This run uses the IHP SG13G2 PDK with a modified .lib file. The gates' delay, capacitance and power values were changed, so the results differ from those of the original IHP SG13G2. The other PDK files (.lef, .gds, wire RC) are unchanged.

[src/rtl/opalkelly_tx_arbiter.sv]
// opalkelly_tx_arbiter: round-robin, packet-atomic arbiter feeding the Opal Kelly pipe-out sys_tx port.
// Ports: sys_clk/sys_rst (async active-high); src_valid/src_last/src_data/src_ready per-source stream
// inputs (source i on src_data[16*i+15:16*i]); sys_tx_ready/sys_tx_valid/sys_tx pipe handshake;
// grant one-hot owner (0 when idle); busy high outside IDLE.
// Optional header word per grant: define OPALKELLY_TX_ARB_HEADER_EN.
module opalkelly_tx_arbiter #(
    parameter int NUM_CH    = 4,
    parameter int MAX_BURST = 256
) (
    input  logic                  sys_clk,
    input  logic                  sys_rst,
    input  logic [NUM_CH-1:0]     src_valid,
    input  logic [NUM_CH-1:0]     src_last,
    input  logic [16*NUM_CH-1:0]  src_data,
    output logic [NUM_CH-1:0]     src_ready,
    input  logic                  sys_tx_ready,
    output logic                  sys_tx_valid,
    output logic [15:0]           sys_tx,
    output logic [NUM_CH-1:0]     grant,
    output logic                  busy
);
    localparam int IW = $clog2(NUM_CH);
    localparam int CW = $clog2(MAX_BURST) + 1;

    typedef enum logic [1:0] {
        IDLE,
`ifdef OPALKELLY_TX_ARB_HEADER_EN
        HDR,
`endif
        STREAM
    } state_t;

    state_t          state, state_n;
    logic [IW-1:0]   ptr, win;
    logic [CW-1:0]   cnt;
    logic            stream, hdr, xfer, done;
    logic [15:0]     hdr_word;

`ifdef OPALKELLY_TX_ARB_HEADER_EN
    logic [7:0] seq;
    localparam state_t FIRST = HDR;
    assign hdr      = state == HDR;
    assign hdr_word = {5'b10100, 3'(ptr), seq};
`else
    localparam state_t FIRST = STREAM;
    assign hdr      = 1'b0;
    assign hdr_word = '0;
`endif

    // ptr doubles as the index of the granted source once a grant is made.
    assign stream       = state == STREAM;
    assign busy         = state != IDLE;
    assign sys_tx_valid = (stream & src_valid[ptr]) | hdr;
    assign sys_tx       = stream ? src_data[16*int'(ptr) +: 16] : hdr ? hdr_word : '0;
    assign src_ready    = stream ? grant & {NUM_CH{sys_tx_ready}} : '0;
    assign xfer         = sys_tx_valid & sys_tx_ready;
    assign done         = stream & xfer & (src_last[ptr] | (cnt == CW'(MAX_BURST - 1)));

    // Scan downward so the nearest requester after ptr is the last one assigned.
    always_comb begin
        win = ptr;
        for (int k = NUM_CH; k >= 1; k--)
            if (src_valid[(int'(ptr) + k) % NUM_CH]) win = IW'((int'(ptr) + k) % NUM_CH);
    end

    always_comb begin
        state_n = state;
        case (state)
            IDLE:    state_n = |src_valid ? FIRST : IDLE;
`ifdef OPALKELLY_TX_ARB_HEADER_EN
            HDR:     state_n = sys_tx_ready ? STREAM : HDR;
`endif
            STREAM:  state_n = done ? IDLE : STREAM;
            default: state_n = IDLE;
        endcase
    end

    always_ff @(posedge sys_clk or posedge sys_rst)
        if (sys_rst) state <= IDLE;
        else         state <= state_n;

    always_ff @(posedge sys_clk or posedge sys_rst) begin
        if (sys_rst) begin
            grant <= '0;
            ptr   <= IW'(NUM_CH - 1);
            cnt   <= '0;
        end else begin
            if (state == IDLE && |src_valid) begin
                grant <= {{(NUM_CH-1){1'b0}}, 1'b1} << win;
                ptr   <= win;
            end
            if (!stream) cnt <= '0;
            else if (xfer) cnt <= cnt + 1'b1;
            if (done) grant <= '0;
        end
    end

`ifdef OPALKELLY_TX_ARB_HEADER_EN
    always_ff @(posedge sys_clk or posedge sys_rst)
        if (sys_rst) seq <= '0;
        else if (hdr && sys_tx_ready) seq <= seq + 8'd1;
`endif
endmodule

[config.mk]
export PLATFORM = ihp-sg13g2
export DESIGN_NAME = opalkelly_tx_arbiter
export DESIGN_NICKNAME = d
export VERILOG_FILES = /design/src/rtl/opalkelly_tx_arbiter.sv
export SDC_FILE = /design/constraint.sdc
export NUM_CORES = 1
export LEC_CHECK = 0
export BUFFER_PORTS_ARGS = -buffer_cell sg13g2_buf_1
export CORE_AREA = 25 25 106 109
export CTS_CLUSTER_DIAMETER = 50
export DETAILED_ROUTE_END_ITERATION = 16
export DIE_AREA = 0 0 131 134
export LIB_FILES = /design/modified/sg13g2_stdcell_typ_1p20V_25C.lib
export PLACE_DENSITY = 0.76
export REMOVE_ABC_BUFFERS = 1
export SYNTH_ARGS = -nofsm -noshare
export SYNTH_HDL_FRONTEND = slang
export SYNTH_SLANG_ARGS = --single-unit
[constraint.sdc]
create_clock -name sys_clk -period 0.9 [get_ports sys_clk]
set_input_delay 0.09 -clock sys_clk [delete_from_list [all_inputs] [get_ports sys_clk]]
set_output_delay 0.09 -clock sys_clk [all_outputs]
set_load 0.005 [all_outputs]
[ihp-sg13g2_excerpts/config.mk]
# Some lines of ihp-sg13g2/config.mk
# The design's config.mk overrides what is set with ?=.
export DONT_USE_CELLS += \
sg13g2_lgcp_1 \
sg13g2_sighold \
sg13g2_slgcp_1 \
sg13g2_dfrbp_2
export MIN_ROUTING_LAYER    ?= Metal2
export MAX_ROUTING_LAYER    ?= Metal5
[ihp-sg13g2_excerpts/tech.lef]
# Some lines of ihp-sg13g2/lef/sg13g2_tech.lef
LAYER Metal1
  TYPE ROUTING ;
  DIRECTION HORIZONTAL ;
  PITCH 0.42 ;
  WIDTH 0.16 ;
END Metal1
LAYER Metal2
  TYPE ROUTING ;
  DIRECTION VERTICAL ;
  PITCH 0.48 ;
  WIDTH 0.20 ;
END Metal2
LAYER Metal3
  TYPE ROUTING ;
  DIRECTION HORIZONTAL ;
  PITCH 0.42 ;
  WIDTH 0.20 ;
END Metal3
LAYER Metal4
  TYPE ROUTING ;
  DIRECTION VERTICAL ;
  PITCH 0.48 ;
  WIDTH 0.20 ;
END Metal4
LAYER Metal5
  TYPE ROUTING ;
  DIRECTION HORIZONTAL ;
  PITCH 0.42 ;
  WIDTH 0.20 ;
END Metal5
# Some lines of ihp-sg13g2/lef/sg13g2_stdcell.lef
SITE CoreSite
  CLASS CORE ;
  SIZE 0.48 BY 3.78 ;
END CoreSite
[ihp-sg13g2_excerpts/setRC.tcl]
# Some lines of ihp-sg13g2/setRC.tcl
# kohm/um and pF/um, for estimates until the routed wires are extracted.
set_layer_rc -layer Metal2 -resistance 2.53519E-03 -capacitance 1.69121E-04
set_layer_rc -layer Metal3 -resistance 1.54329E-03 -capacitance 1.82832E-04
set_layer_rc -layer Metal4 -resistance 6.31424E-04 -capacitance 1.66454E-04
set_layer_rc -layer Metal5 -resistance 6.84051E-04 -capacitance 8.57431E-05
set_wire_rc -signal -resistance 2.07259E-03 -capacitance 1.73072E-04
set_wire_rc -clock -resistance 2.48603E-03 -capacitance 1.44812E-04
[ihp-sg13g2_excerpts/modified/cells.lib]
/* modified .lib (not the original values) */
/* Excerpt of the modified library that the flow read. Cells: for some kinds of gate, the type with
   the most instances after synthesis of the first run. Some cells of the worst setup path after
   synthesis of the first run are included. Delay tables are given for some arcs of that path, cut
   to the rows and columns near its slews and loads. Where several tables fit an arc's edges, the
   slowest sets its delay; tables that set no delay on this path are left out. The other tables are
   samples, cut to their first index points. Everything else is left out. */
/* /design/modified/sg13g2_stdcell_typ_1p20V_25C.lib (modified) */
library (sg13g2_stdcell_typ_1p20V_25C) {
  delay_model : table_lookup;
  capacitive_load_unit (1,pf);
  leakage_power_unit : "1pW";
  time_unit : "1ns";
  voltage_unit : "1V";
  nom_voltage : 1.2;
  power_lut_template (POWER_7x7ds1) {
    variable_1 : input_transition_time;
    variable_2 : total_output_net_capacitance;
  }
  lu_table_template (TIMING_DELAY_7x7ds1) {
    variable_1 : input_net_transition;
    variable_2 : total_output_net_capacitance;
  }
  power_lut_template (passive_POWER_7x1ds1) {
    variable_1 : input_transition_time;
  }
  cell (sg13g2_a21oi_1) {
    area : 9.072;
    cell_leakage_power : 176.295;
    pin (Y) {
      direction : "output";
      function : "!((A1*A2)+B1)";
      timing () {
        related_pin : "A1";
        timing_sense : negative_unate;
        timing_type : combinational;
        cell_rise (TIMING_DELAY_7x7ds1) {
          index_1 ("0.0186, 0.0966");
          index_2 ("0.001, 0.0234, 0.039");
          values ( \
            "0.0379973, 0.144749, 0.217676", \
            "0.0588447, 0.171041, 0.244311" \
          );
        }
      }
    }
    pin (A1) {
      direction : "input";
      capacitance : 0.00280295;
      rise_capacitance : 0.00277691;
      fall_capacitance : 0.00282899;
    }
    pin (A2) {
      direction : "input";
      capacitance : 0.00283603;
      rise_capacitance : 0.00287911;
      fall_capacitance : 0.00279294;
    }
    pin (B1) {
      direction : "input";
      capacitance : 0.00267681;
      rise_capacitance : 0.00274238;
      fall_capacitance : 0.00261124;
    }
  }
  cell (sg13g2_and2_1) {
    area : 9.072;
    cell_leakage_power : 166.508;
    pin (X) {
      direction : "output";
      function : "(A*B)";
      timing () {
        related_pin : "B";
        timing_sense : positive_unate;
        timing_type : combinational;
        cell_fall (TIMING_DELAY_7x7ds1) {
          index_1 ("0.0186, 0.0966");
          index_2 ("0.001, 0.0234");
          values ( \
            "0.0417825, 0.0802162", \
            "0.0662088, 0.105412" \
          );
        }
      }
      internal_power () {
        related_pin : "B";
        rise_power (POWER_7x7ds1) {
          index_1 ("0.0186, 0.0966, 0.174");
          index_2 ("0.001, 0.0234");
          values ( \
            "0.0125551, 0.0132018", \
            "0.012159, 0.0127379", \
            "0.0120869, 0.0125694" \
          );
        }
      }
    }
    pin (A) {
      direction : "input";
      capacitance : 0.00269511;
      rise_capacitance : 0.00269703;
      fall_capacitance : 0.00269318;
    }
    pin (B) {
      direction : "input";
      capacitance : 0.00268829;
      rise_capacitance : 0.00274487;
      fall_capacitance : 0.0026317;
    }
  }
  cell (sg13g2_and3_2) {
    area : 12.7008;
    pin (X) {
      direction : "output";
      function : "(A*B*C)";
      timing () {
        related_pin : "B";
        timing_sense : positive_unate;
        timing_type : combinational;
        cell_rise (TIMING_DELAY_7x7ds1) {
          index_1 ("0.0186, 0.0966");
          index_2 ("0.001, 0.0468");
          values ( \
            "0.0823439, 0.14283", \
            "0.104437, 0.165193" \
          );
        }
      }
    }
    pin (A) {
      direction : "input";
      capacitance : 0.00270773;
      rise_capacitance : 0.00270377;
      fall_capacitance : 0.00271168;
    }
    pin (B) {
      direction : "input";
      capacitance : 0.0026754;
      rise_capacitance : 0.00272508;
      fall_capacitance : 0.00262572;
    }
    pin (C) {
      direction : "input";
      capacitance : 0.00267951;
      rise_capacitance : 0.00274112;
      fall_capacitance : 0.0026179;
    }
  }
  cell (sg13g2_buf_16) {
    area : 45.36;
    pin (X) {
      direction : "output";
      function : "A";
      timing () {
        related_pin : "A";
        timing_sense : positive_unate;
        timing_type : combinational;
        cell_fall (TIMING_DELAY_7x7ds1) {
          index_1 ("0.0186, 0.0966");
          index_2 ("0.001, 0.3744, 0.624");
          values ( \
            "0.068804, 0.14122, 0.18019", \
            "0.109171, 0.182998, 0.221872" \
          );
        }
      }
    }
    pin (A) {
      direction : "input";
      capacitance : 0.0167089;
      rise_capacitance : 0.0169891;
      fall_capacitance : 0.0164287;
    }
  }
  cell (sg13g2_buf_8) {
    area : 23.5872;
    cell_leakage_power : 1094.45;
    pin (X) {
      direction : "output";
      function : "A";
    }
    pin (A) {
      direction : "input";
      capacitance : 0.00839446;
      rise_capacitance : 0.00853467;
      fall_capacitance : 0.00825427;
    }
  }
  cell (sg13g2_dfrbpq_1) {
    area : 48.9888;
    cell_leakage_power : 1112.92;
    pin (Q) {
      direction : "output";
      function : "IQ";
      timing () {
        related_pin : "CLK";
        timing_sense : non_unate;
        timing_type : rising_edge;
        cell_fall (TIMING_DELAY_7x7ds1) {
          index_1 ("0.0186, 0.0966");
          index_2 ("0.001, 0.0234");
          values ( \
            "0.146571, 0.198662", \
            "0.182299, 0.23451" \
          );
        }
      }
    }
    pin (CLK) {
      direction : "input";
      capacitance : 0.0026312;
      rise_capacitance : 0.00282088;
      fall_capacitance : 0.00240989;
      internal_power () {
        rise_power (passive_POWER_7x1ds1) {
          index_1 ("0.0186, 0.0966, 0.174");
          values ( \
            "0.017233, 0.0166304, 0.0166716" \
          );
        }
      }
    }
    pin (D) {
      direction : "input";
      capacitance : 0.00134864;
      rise_capacitance : 0.00133905;
      fall_capacitance : 0.00135823;
    }
    pin (RESET_B) {
      direction : "input";
      capacitance : 0.00483233;
      rise_capacitance : 0.00484176;
      fall_capacitance : 0.00482446;
    }
    ff (IQ,IQN) {
      clear : "RESET_B'";
      clocked_on : "CLK";
      next_state : "D";
    }
  }
  cell (sg13g2_inv_1) {
    area : 5.4432;
    cell_leakage_power : 90.0946;
    pin (Y) {
      direction : "output";
      function : "!(A)";
      timing () {
        related_pin : "A";
        timing_sense : negative_unate;
        timing_type : combinational;
        cell_rise (TIMING_DELAY_7x7ds1) {
          index_1 ("0.0186, 0.0966, 0.174");
          index_2 ("0.001, 0.0234");
          values ( \
            "0.0166574, 0.0687665", \
            "0.0322651, 0.103177", \
            "0.040062, 0.130434" \
          );
        }
      }
    }
    pin (A) {
      direction : "input";
      capacitance : 0.0026954;
      rise_capacitance : 0.00274405;
      fall_capacitance : 0.00264677;
    }
  }
  cell (sg13g2_mux4_1) {
    area : 38.1024;
    cell_leakage_power : 576.569;
    pin (X) {
      direction : "output";
      function : "(A0*(!S0*!S1))+(A1*(S0*!S1))+(A2*(!S0*S1))+(A3*(S0*S1))";
      timing () {
        related_pin : "S0";
        timing_sense : negative_unate;
        timing_type : combinational;
        when : "(A2 * !A3 * S1)";
        cell_rise (TIMING_DELAY_7x7ds1) {
          index_1 ("0.0186, 0.0966");
          index_2 ("0.001, 0.0234");
          values ( \
            "0.172263, 0.251274", \
            "0.208818, 0.288148" \
          );
        }
      }
      internal_power () {
        related_pin : "S1";
        rise_power (POWER_7x7ds1) {
          index_1 ("0.0186, 0.0966");
          index_2 ("0.001, 0.0234, 0.039");
          values ( \
            "0.0111547, 0.0116035, 0.0116721", \
            "0.0115948, 0.0121384, 0.0121741" \
          );
        }
      }
    }
    pin (A0) {
      direction : "input";
      capacitance : 0.00292152;
      rise_capacitance : 0.00296717;
      fall_capacitance : 0.00287587;
    }
    pin (A1) {
      direction : "input";
      capacitance : 0.00289773;
      rise_capacitance : 0.00294058;
      fall_capacitance : 0.00285489;
    }
    pin (A2) {
      direction : "input";
      capacitance : 0.0029201;
      rise_capacitance : 0.00296394;
      fall_capacitance : 0.00287627;
    }
    pin (A3) {
      direction : "input";
      capacitance : 0.00298495;
      rise_capacitance : 0.00302756;
      fall_capacitance : 0.00294233;
    }
    pin (S0) {
      direction : "input";
      capacitance : 0.00866122;
      rise_capacitance : 0.0103222;
      fall_capacitance : 0.00700025;
    }
    pin (S1) {
      direction : "input";
      capacitance : 0.00526895;
      rise_capacitance : 0.00532697;
      fall_capacitance : 0.00521094;
    }
  }
  cell (sg13g2_nand2_1) {
    area : 7.2576;
    cell_leakage_power : 165.741;
    pin (Y) {
      direction : "output";
      function : "!(A*B)";
    }
    pin (A) {
      direction : "input";
      capacitance : 0.00271277;
      rise_capacitance : 0.00275198;
      fall_capacitance : 0.00267357;
    }
    pin (B) {
      direction : "input";
      capacitance : 0.00279943;
      rise_capacitance : 0.00291027;
      fall_capacitance : 0.00268859;
    }
  }
  cell (sg13g2_nand4_1) {
    area : 10.8864;
    pin (Y) {
      direction : "output";
      function : "!(A*B*C*D)";
      timing () {
        related_pin : "D";
        timing_sense : negative_unate;
        timing_type : combinational;
        cell_fall (TIMING_DELAY_7x7ds1) {
          index_1 ("0.0186, 0.0966");
          index_2 ("0.001, 0.0234");
          values ( \
            "0.0837859, 0.263499", \
            "0.109882, 0.292885" \
          );
        }
      }
    }
    pin (A) {
      direction : "input";
      capacitance : 0.00269877;
      rise_capacitance : 0.00272832;
      fall_capacitance : 0.00266921;
    }
    pin (B) {
      direction : "input";
      capacitance : 0.00282972;
      rise_capacitance : 0.00292056;
      fall_capacitance : 0.00273887;
    }
    pin (C) {
      direction : "input";
      capacitance : 0.00284733;
      rise_capacitance : 0.00295011;
      fall_capacitance : 0.00274454;
    }
    pin (D) {
      direction : "input";
      capacitance : 0.00281938;
      rise_capacitance : 0.00293399;
      fall_capacitance : 0.00270477;
    }
  }
  cell (sg13g2_nor2_1) {
    area : 7.2576;
    cell_leakage_power : 154.238;
    pin (Y) {
      direction : "output";
      function : "!(A+B)";
      timing () {
        related_pin : "A";
        timing_sense : negative_unate;
        timing_type : combinational;
        cell_rise (TIMING_DELAY_7x7ds1) {
          index_1 ("0.0186, 0.0966, 0.174");
          index_2 ("0.001, 0.0234, 0.039");
          values ( \
            "0.0335583, 0.138334, 0.210157", \
            "0.0524885, 0.163232, 0.235297", \
            "0.0627744, 0.184957, 0.257941" \
          );
        }
      }
    }
    pin (A) {
      direction : "input";
      capacitance : 0.0026758;
      rise_capacitance : 0.00265072;
      fall_capacitance : 0.00270088;
    }
    pin (B) {
      direction : "input";
      capacitance : 0.00256877;
      rise_capacitance : 0.00263364;
      fall_capacitance : 0.0025039;
    }
  }
  cell (sg13g2_o21ai_1) {
    area : 9.072;
    cell_leakage_power : 184.894;
    pin (Y) {
      direction : "output";
      function : "!((A1+A2)*B1)";
      timing () {
        related_pin : "A1";
        timing_sense : negative_unate;
        timing_type : combinational;
        cell_rise (TIMING_DELAY_7x7ds1) {
          index_1 ("0.0186, 0.0966, 0.174");
          index_2 ("0.001, 0.0234");
          values ( \
            "0.0721888, 0.241517", \
            "0.102976, 0.276515", \
            "0.122995, 0.306466" \
          );
        }
      }
    }
    pin (A1) {
      direction : "input";
      capacitance : 0.00374242;
      rise_capacitance : 0.00384524;
      fall_capacitance : 0.0036396;
    }
    pin (A2) {
      direction : "input";
      capacitance : 0.00370807;
      rise_capacitance : 0.00391557;
      fall_capacitance : 0.00350056;
    }
    pin (B1) {
      direction : "input";
      capacitance : 0.00356269;
      rise_capacitance : 0.00366258;
      fall_capacitance : 0.0034628;
    }
  }
  cell (sg13g2_or2_1) {
    area : 9.072;
    cell_leakage_power : 263.11;
    pin (X) {
      direction : "output";
      function : "(A+B)";
      timing () {
        related_pin : "A";
        timing_sense : positive_unate;
        timing_type : combinational;
        cell_rise (TIMING_DELAY_7x7ds1) {
          index_1 ("0.0186, 0.0966");
          index_2 ("0.001, 0.0234");
          values ( \
            "0.0620034, 0.134575", \
            "0.102883, 0.176031" \
          );
        }
      }
    }
    pin (A) {
      direction : "input";
      capacitance : 0.00234531;
      rise_capacitance : 0.00233634;
      fall_capacitance : 0.00235428;
    }
    pin (B) {
      direction : "input";
      capacitance : 0.00218226;
      rise_capacitance : 0.00223151;
      fall_capacitance : 0.00213301;
    }
  }
  cell (sg13g2_xnor2_1) {
    area : 14.5152;
    cell_leakage_power : 368.11;
    pin (Y) {
      direction : "output";
      function : "!(A^B)";
      timing () {
        related_pin : "B";
        timing_sense : positive_unate;
        timing_type : combinational;
        when : "A";
        cell_fall (TIMING_DELAY_7x7ds1) {
          index_1 ("0.0966, 0.174, 0.3294");
          index_2 ("0.001, 0.0234");
          values ( \
            "0.0602956, 0.11462", \
            "0.0723538, 0.127349", \
            "0.0896419, 0.146168" \
          );
        }
      }
    }
    pin (A) {
      direction : "input";
      capacitance : 0.00640884;
      rise_capacitance : 0.00644668;
      fall_capacitance : 0.006371;
    }
    pin (B) {
      direction : "input";
      capacitance : 0.00580067;
      rise_capacitance : 0.00582496;
      fall_capacitance : 0.00577639;
    }
  }
}
Results with the modified .lib:
* Word level (Yosys, flattened, before mapping) *
Cells that the tools add are included.
W data, S select, Z words.

word-level totals
  register bits after elaboration = 17
  input bits = 75
  output and inout bits = 26
  word-level logic and storage cells = 67

cells by class
  $add $sub $neg = 5
  $lt $le $gt $ge = 5
  equality and inequality tests = 3
  shifts and indexed selects = 2
  muxes and demuxes = 29
  bitwise logic cells = 10
  reductions and logical operators = 9

operators by type and width
  cell                   number
  $shiftx A64 B7 Y16     1
  $mux W9                2
  $lt A3 B4 Y1 const B   4
  $mux W16               1
  $bmux W1 S2            6
  $mux W1                12
  $mux W4                3
  $add A9 B1 Y9 const B  1
  $eq A9 B8 Y1 const B   1
  $mux W2                4
  $reduce_or A2 Y1       4
  $add A2 B1 Y2 const B  2
  $add A2 B2 Y2 const B  2
  $and A1 B1 Y1          4
  $and A1 B1 Y1 const A  4
  $and A4 B4 Y4          1
  $reduce_bool A2 Y1     2
  $reduce_or A4 Y1       1
  $shl A1 B2 Y4 const A  1
  $lt A2 B3 Y1 const B   1
  $eq A2 B1 Y1 const B   1
  $logic_not A2 Y1       1
  $ne A2 B1 Y1 const B   1
  $pmux W1 S2            1
  other kinds (2)        2

* Logic depth before layout (Yosys ltp) *
Gate-level depths: netlist of the first run.

  depth after elaboration = 13
  mapped depth = 7
  depth with buffers taken out = 5

* Worst setup path before layout of the first run *
OpenSTA, ideal clock, no wires.

  path type = flip-flop to flip-flop
  from = register ptr[0]
  to = register cnt[6]
  library setup time = 0.109 ns
  arrival = 0.838 ns
  required time = 0.791 ns
  setup slack = -0.048 ns
  cell stages (with the launch flop) = 7
  buffers on the path = 1
  period minus slack after synthesis = 0.948 ns
  cell sequence = dfrbpq_1 buf_16 mux4_1 and3_2 nand4_1 xnor2_1 and2_1

between the ends
  word-level cells in the longest chain between the ends = 5

ends and longest elaborated chain
  what                           line  RTL
  start: declaration             34    logic [IW-1:0] ptr, win;
  start signal: assignment       85    ptr <= IW'(NUM_CH - 1);
  start signal: assignment       90    ptr <= win;
  $bmux W1 S2                    53    assign sys_tx_valid = (stream & src_valid[ptr]) | hdr;
  $mux W1 (not written as such)  53
  $and A1 B1 Y1                  53
  $and A1 B1 Y1                  56    assign xfer = sys_tx_valid & sys_tx_ready;
  $ne A2 B1 Y1 (no line)         -
  end signal: assignment         93    else if (xfer) cnt <= cnt + 1'b1;
  end: declaration               35    logic [CW-1:0] cnt;

Every way passes these cells. The select of a mux whose other input is x is not followed.
A chain may end at the register's enable or synchronous reset.

* Worst setup path after layout of the first run *
  from = register ptr[1]
  to = output sys_tx[15]

between the ends
  word-level cells in the longest chain between the ends = 2

ends and longest elaborated chain
  what                line  RTL
  $shiftx A64 B7 Y16  54    assign sys_tx = stream ? src_data[16*int'(ptr) +: 16] : hdr ? hdr_word : '0;
  $mux W16            54
  end: declaration    18    output logic [15:0] sys_tx,

Every way passes these cells.

* The excerpt's cells in the synthesized netlist of the first run *
instances and area
  cell                           number  total area (µm²)
  and2_1                         35      317.5
  mux4_1                         18      685.8
  dfrbpq_1                       16      783.8
  nand2_1                        9       65.3
  o21ai_1                        7       63.5
  xnor2_1                        5       72.6
  buf_8                          4       94.3
  a21oi_1                        4       36.3
  nor2_1                         4       29.0
  inv_1                          3       16.3
  or2_1                          2       18.1
  buf_16                         1       45.4
  and3_2                         1       12.7
  nand4_1                        1       10.9
  types not in the excerpt (15)  30      315.6
  total                          140     2567.3

* Worst setup path after synthesis of the first run, arc by arc *
OpenSTA, ideal clock, no wires.

launch
  path type = flip-flop to flip-flop
  launch clock arrival = 0.0000 ns

arc by arc
  cell      timing arc  transitions   input transition (ns)  load capacitance (pF)  arc delay (ns)  arrival at the output (ns)
  dfrbpq_1  CLK -> Q    rise -> fall  0.0000                 0.0164                 0.1739          0.1739
  buf_16    A -> X      fall -> fall  0.0558                 0.0309                 0.0939          0.2678
  mux4_1    S0 -> X     fall -> rise  0.0251                 0.0138                 0.2206          0.4884
  and3_2    B -> X      rise -> rise  0.0750                 0.0117                 0.1124          0.6009
  nand4_1   D -> Y      rise -> fall  0.0345                 0.0058                 0.1276          0.7285
  xnor2_1   B -> Y      fall -> fall  0.1086                 0.0026                 0.0661          0.7946
  and2_1    B -> X      fall -> fall  0.0226                 0.0014                 0.0436          0.8382

end of the path
  arrival = 0.8382 ns
  required time = 0.7907 ns
  setup slack = -0.0475 ns

Results with the modified .lib:
==> metrics.md, run 1 <==
| Metric | Value |
|---|---|
| Metal2 Usage GRT | `11.8%` |
| Flip-flop and latch count after synthesis | `16` |
| Routed WL per cell | `28.2 um` |
| Syn avg cell area | `18.3 sq um` |
| VDD IR-drop max | `11.9 mV` |
| Port bufs | `100` |
| Total grt overflow | `0` |
| First-pass iteration count of the detailed router | `4` |
| Max-fanout violation count | `0` |
| Status | `finished, violations left` |
| Diode count | `0` |
| Post-Synthesis Cells | `between 100 and 150` |
| Final Critical Period | `approximately 1100 ps` |
| Commonest non-fill, non-tap cell in the layout | `buf_1` |
| CTS tree | `built` |
| Unrepaired setup endpoints after global routing | `true` |
| Clock Skew | `6.67 ps` |
| First-pass GRT wire length | `11100 um` |
| Req. time, crit path | `a little over 800 ps` |
| Chip width | `131 um` |
| H-tree depth | `2` |
| Clock latency on the worst-skew pair | `200 ps` |
| Setup crit end kind | `output port` |
| Final setup viols | `30` |
| Sequential cell area | `789 sq um` |
| Slew @ Worst Pin | `between 150 and 200 ps` |
| # hold bufs at CTS | `0` |
| Largest net degree at the start of global routing | `9` |
| # Taps | `0` |
| Max-slew violation count | `0` |
| Via count | `around 1.4k` |
| Worst Hold Class | `in2reg` |
| Fin Hold WS | `145 ps` |
| Gpl congestion | `0.630` |
| Die Y | `134 um` |
| Layout Nets | `352` |
| Clock-pin slew on the worst setup and hold paths | `40 ps` |
| Yosys warns | `1` |
| Failing checks | `negative setup slack` |
| Slew headroom | `slightly above 90%` |
| Vias per inst | `5.21` |
| Initial antenna violation count | `0` |
| Hold Startpoint | `sys_tx_ready` |
| ANT nets after route | `0` |
| Post-route clock period utilization | `117%` |
| Clock buffer depth | `2` |
| GR Util Metal3 | `11.5%` |
| CTS sink count | `16` |
| Placed instance area | `3400 sq um` |
| TritonCTS Buffers | `5` |
| Max Cap Viol | `0` |
| Clock root cell | `buf_4` |
| Number of fillers in the final layout | `between 300 and 400` |
| Number of placed I/O pins | `101` |
| Netlist cell types | `29` |
| WP data arrival | `approximately 960 ps` |
| Syn-to-layout area delta | `44.8%` |
| Share of cells above drive strength 1 | `between 10% and 20%` |
| Multi-input logic area | `1590 sq um` |
| Rows | `21` |
| Reg-to-Reg Start | `ptr[1]$_DFFE_PP1P_` |
| DRC Markers | `0` |
| Grt Metal4 use | `0%` |
| Critical setup path kind | `reg2out` |
| Post-detail-place hpwl | `6800 um` |
| Worst setup margin | `-151 ps` |
| Top FF cell, synth | `dfrbpq_1` |
| Post-synthesis sequential area ratio | `30.5%` |
| GRT Overall Usage | `5.84%` |
| Synthesized cell area | `between 2000 and 3000 sq um` |
| Final cell count without fillers | `275` |
| Die area | `17600 sq um` |
| Core Area | `6360 sq um` |
| Critical path startpoint | `ptr[1]$_DFFE_PP1P_` |
| Final hold viol count | `0` |
| WL final | `7750 um` |
| Critical Path Source Type | `flop` |
| Crit path max fanout | `8` |
| Final instance area | `3720 sq um` |
| Overall power | `5570 uW` |
| Gr busiest metal | `Metal2` |
| Power per Cell Area | `1500 nW/um^2` |
| Most frequent cells in the layout | `110 x buf_1, 34 x and2_1, 22 x buf_2` |
| Initial core utilization | `40.3%` |
| Leakage | `0.246 uW` |
| FMAX | `~950 MHz` |
| Placed instance count | `261` |
| Vias in the first global route | `1587` |
| DRT iter0 DRCs | `between 80 and 90` |
flip-flops by register name, summed over array words and instances (netlist names):
name,flops
grant,4
ptr,2
state,1
cnt,9
final timing paths:
kind	cells past startpoint	to	slack, ps
worst max-delay path	5	sys_tx[15]	-150
min in group asynchronous	2	cnt[4]$_DFFE_PP0P_	170
worst min-delay path	4	cnt[0]$_DFFE_PP0P_	140
worst max register to register	7	cnt[6]$_DFFE_PP0P_	-120
max in group asynchronous	3	grant[0]$_DFFE_PP0P_	490
worst min register to register	2	cnt[2]$_DFFE_PP0P_	280
what timing repair did:
| action | in CTS | in global routing |
|---|---|---|
| resized for setup | 26 | 12 |
| pin swaps | 8 | 7 |
| setup endpoints to repair | 35 | 37 |
| setup buffers | 5 | 5 |
metrics by stage:
| step | util, % | setup TNS (ps) | setup slack [ps] |
|---|---|---|---|
| 4_1_cts | 56.9 | -2980 | -151 |
| 2_1_floorplan | - | -11500 | -554 |
| 3_3_place_gp | 53.5 | -633 | -66.8 |
| 3_5_place_dp | 53.5 | -1100 | -110 |
| 5_1_grt | 58.4 | -5010 | -202 |
| 6_report | 58.4 | -3190 | -151 |
critical path, stage by stage, from the launching register on:
cell      delay, ps
dfrbpq_2        200
buf_8           110
buf_16          100
mux4_1          220
and2_1           50
buf_2            80
power by group:
| part | internal [uW] | total, uW | switching (uW) |
|---|---|---|---|
| sequential | 1900 | 2010 | 114 |
| combinational | 2190 | 3240 | 1050 |
| clock | 168 | 319 | 151 |
| total | 4260 | 5570 | 1310 |
synth_stat cells, drive strengths merged, types with 3 or more instances:
cell type	number	share of area (%)
a21oi	4	1.4
a22oi	3	1.3
and2	35	12
buf	11	7.3
dfrbpq	16	31
inv	3	0.64
mux4	18	27
nand2	9	2.5
nand3	6	2.1
nor2	4	1.1
o21ai	7	2.5
or2	3	1.1
xnor2	5	2.8
xor2	3	1.7
routing by layer:
layer / routed length, um / vias to the layer above / share of wire, %
Metal2: 3320 / 604 / 43
Metal3: 4320 / 21 / 56
Metal1: - / 809 / -
Metal4: 102 / 0 / 1.3
Metal5: 0 / - / 0
logic make-up after synthesis:
kind of cell              count (synthesis)  synth area share (%)
and+or+nand+nor                          68                  24.0
muxes                                    19                  27.4
DFF                                      16                  30.5
AOI/OAI and AO/OA                        15                  5.65
buffers and inverters                    14                  7.92
xor gates and xnor gates                  8                  4.52
layout make-up:
class	count	share of cell area [%]
timing repair buffer	141	33.5
inverter	3	0.439
clock buffer	5	1.95
multi-input combinational	110	42.9
sequential	16	21.2
No activity file was read; power rests on OpenSTA's default activity.
==> run 2: changes to the inputs <==
--- a/config.mk
+++ b/config.mk
@@ -6,12 +6,14 @@
 export NUM_CORES = 1
 export LEC_CHECK = 0
 export BUFFER_PORTS_ARGS = -buffer_cell sg13g2_buf_1
-export CORE_AREA = 25 25 106 109
+export CELL_PAD_IN_SITES_DETAIL_PLACEMENT = 1
+export CELL_PAD_IN_SITES_GLOBAL_PLACEMENT = 1
+export CORE_AREA = 25 25 118 121
 export CTS_CLUSTER_DIAMETER = 50
 export DETAILED_ROUTE_END_ITERATION = 16
-export DIE_AREA = 0 0 131 134
+export DIE_AREA = 0 0 143 146
 export LIB_FILES = /design/modified/sg13g2_stdcell_typ_1p20V_25C.lib
-export PLACE_DENSITY = 0.76
+export PLACE_DENSITY_LB_ADDON = 0.1
 export REMOVE_ABC_BUFFERS = 1
 export SYNTH_ARGS = -nofsm -noshare
 export SYNTH_HDL_FRONTEND = slang
Results with the modified .lib:
==> run 2 against run 1 <==
  * The flow still finishes with violations (negative setup slack)
  * Combinational power increased by 5%
  * Final cell count decreased by 0.36%
  * Setup slack improved by 7.3 ps
  * Critical path depth stayed put
  * Total power up 3.2%
  * Sequential power about the same
  * Non-clock buffer count decreased by 1
  * Critical endpoint is now sys_tx[7]
  * Largest cell class unchanged
  * Largest power group unchanged
  * Highest routed layer unchanged
==> metrics.md, run 2 (same netlist as run 1, synthesis figures left out) <==
| Metric | Value |
|---|---|
| Status | `finished, violations left` |
| Failing checks | `negative setup slack` |
| ANT nets after route | `0` |
| Final cell count without fillers | `274` |
| Power per Cell Area | `1520 nW/um^2` |
| Largest net degree at the start of global routing | `9` |
| Layout Nets | `351` |
| Syn-to-layout area delta | `47.6%` |
| First-pass iteration count of the detailed router | `4` |
| Initial antenna violation count | `0` |
| Leakage | `0.379 uW` |
| Grt Metal4 use | `0%` |
| Max reg flops | `9` |
| CTS sink count | `16` |
| Critical Path Source Type | `flop` |
| Max Cap Viol | `0` |
| Rows | `25` |
| GR Util Metal3 | `8.52%` |
| Final setup viols | `32` |
| Clock Skew | `3.43 ps` |
| Critical setup path kind | `reg2out` |
| DRC Markers | `0` |
| Via count | `1441` |
| Overall power | `5750 uW` |
| Vias in the first global route | `1658` |
| Clk network pwr share | `5.8%` |
| Biggest regs | `cnt: 9 flops, grant: 4 flops, ptr: 2 flops` |
| Vias per inst | `5.26` |
| Fin Hold WS | `140 ps` |
| Clock-pin slew on the worst setup and hold paths | `40 ps` |
| GRT Overall Usage | `5.62%` |
| Clock buffer depth | `2` |
| Setup crit end kind | `output port` |
| # hold bufs at CTS | `0` |
| H-tree depth | `2` |
| Final hold viol count | `0` |
| Crit path max fanout | `5` |
| Die Y | `146 um` |
| Gpl congestion | `about 0.6` |
| Chip width | `143 um` |
| Post-route clock period utilization | `116%` |
| # Taps | `0` |
| Final Critical Period | `1040 ps` |
| Initial core utilization | `29.5%` |
| Internal power | `4390 uW` |
| Sw frac | `23.7%` |
| Number of placed I/O pins | `101` |
| Req. time, crit path | `810 ps` |
| Routed WL per cell | `30.7 um` |
| Slew headroom | `slightly above 90%` |
| Slew @ Worst Pin | `227 ps` |
| Gr busiest metal | `Metal2` |
| Commonest non-fill, non-tap cell in the layout | `buf_1` |
| Reg power frac | `35.1%` |
| Worst setup margin | `-143 ps` |
| Most frequent cells in the layout | `109 x buf_1, 33 x and2_1, 18 x mux4_1, 18 x buf_2, 13 x dfrbpq_1` |
| Die area | `between 20000 and 25000 sq um` |
| Number of fillers in the final layout | `641` |
| P_sw | `1360 uW` |
| Max-slew violation count | `0` |
| DRT iter0 DRCs | `58` |
| Placed instance count | `approximately 260` |
| WP data arrival | `about 950 ps` |
| First-pass GRT wire length | `12400 um` |
| CTS tree | `built` |
| Metal2 Usage GRT | `14.5%` |
| FMAX | `about 960 MHz` |
| Sequential cell area | `789 sq um` |
| Core Area | `between 8000 and 9000 sq um` |
| Gate power share | `59.1%` |
| Port bufs | `100` |
| Diode count | `0` |
| Multi-input logic area | `1600 sq um` |
| Unrepaired setup endpoints after global routing | `true` |
| Register name with the most flops | `cnt` |
| Worst reg2reg path depth | `4` |
| WL final | `between 8000 and 9000 um` |
| Share of cells above drive strength 1 | `between 15 and 20%` |
| Clock latency on the worst-skew pair | `200 ps` |
| Clock root cell | `buf_4` |
| Total grt overflow | `0` |
| Post-detail-place hpwl | `approximately 7400 um` |
| Worst Hold Class | `in2reg` |
| Max-fanout violation count | `0` |
| TritonCTS Buffers | `5` |
| VDD IR-drop max | `13.7 mV` |
| Worst hold path depth | `4` |
==> run 2: changes by cell type in the layout (fill, tap and decap cells not counted), moves of 2 or more <==
cell	previous run	this run
buf_2	22	18
buf_8	6	8
nand2_1	9	7
nand2_2	0	2
==> run 2: cell type report <==
class,count,share of cell area (%)
flip-flops and latches,16,20.8
inverters,3,0.431
clock buffers,5,1.91
multi-input cells,110,42.3
repair buffers,140,34.5
==> run 2: worst max-delay path, stage by stage (launching register included) <==
cell and delay [ps]:
dfrbpq_2 200, buf_8 100, buf_16 90, mux4_1 210
and2_1 60, buf_8 80
==> run 2: final timing paths <==
check | startpoint | to | slack (ps)
setup / recovery | ptr[1]$_DFFE_PP1P_ | sys_tx[7] | -140
hold / removal | sys_tx_ready | cnt[0]$_DFFE_PP0P_ | 140
setup reg to reg | ptr[0]$_DFFE_PP1P_ | state[0]$_DFF_PP0_ | -120
hold reg to reg | cnt[2]$_DFFE_PP0P_ | cnt[2]$_DFFE_PP0P_ | 280
max in group asynchronous | sys_rst | cnt[3]$_DFFE_PP0P_ | 540
min in group asynchronous | sys_rst | grant[2]$_DFFE_PP0P_ | 260
==> run 2: power by group through the flow <==
stage | sequential (uW) | clock [uW] | combinational [uW]
after detailed placement | 2010 | 0 | 2860
after global placement | 2010 | 0 | 2840
final | 2020 | 332 | 3400
after CTS | 2010 | 342 | 3210
after global routing | 2040 | 368 | 3640
after floorplan | 2230 | 0 | 1910
==> run 2: stage by stage <==
step	instance area (sq um)	util, %	setup TNS [ps]	setup slack (ps)
after floorplan	2380	-	-11500	-554
after global placement	3370	38.7	-2090	-145
after detailed placement	3370	38.7	-2810	-169
after CTS	3650	42.0	-3390	-148
after global routing	3790	43.5	-5220	-197
final	3790	43.5	-3300	-143
==> run 2: per-layer routing <==
layer   vias to the layer above  routed length [um]
Metal1                      802                   -
Metal2                      631                5000
Metal3                        8                3360
Metal4                        0                  65
Metal5                        -                   0
==> run 2: what timing repair did <==
action,CTS,global route
setup buffers,5,3
setup endpoints to repair,33,34
gates resized for setup,35,16
pin swaps,7,8
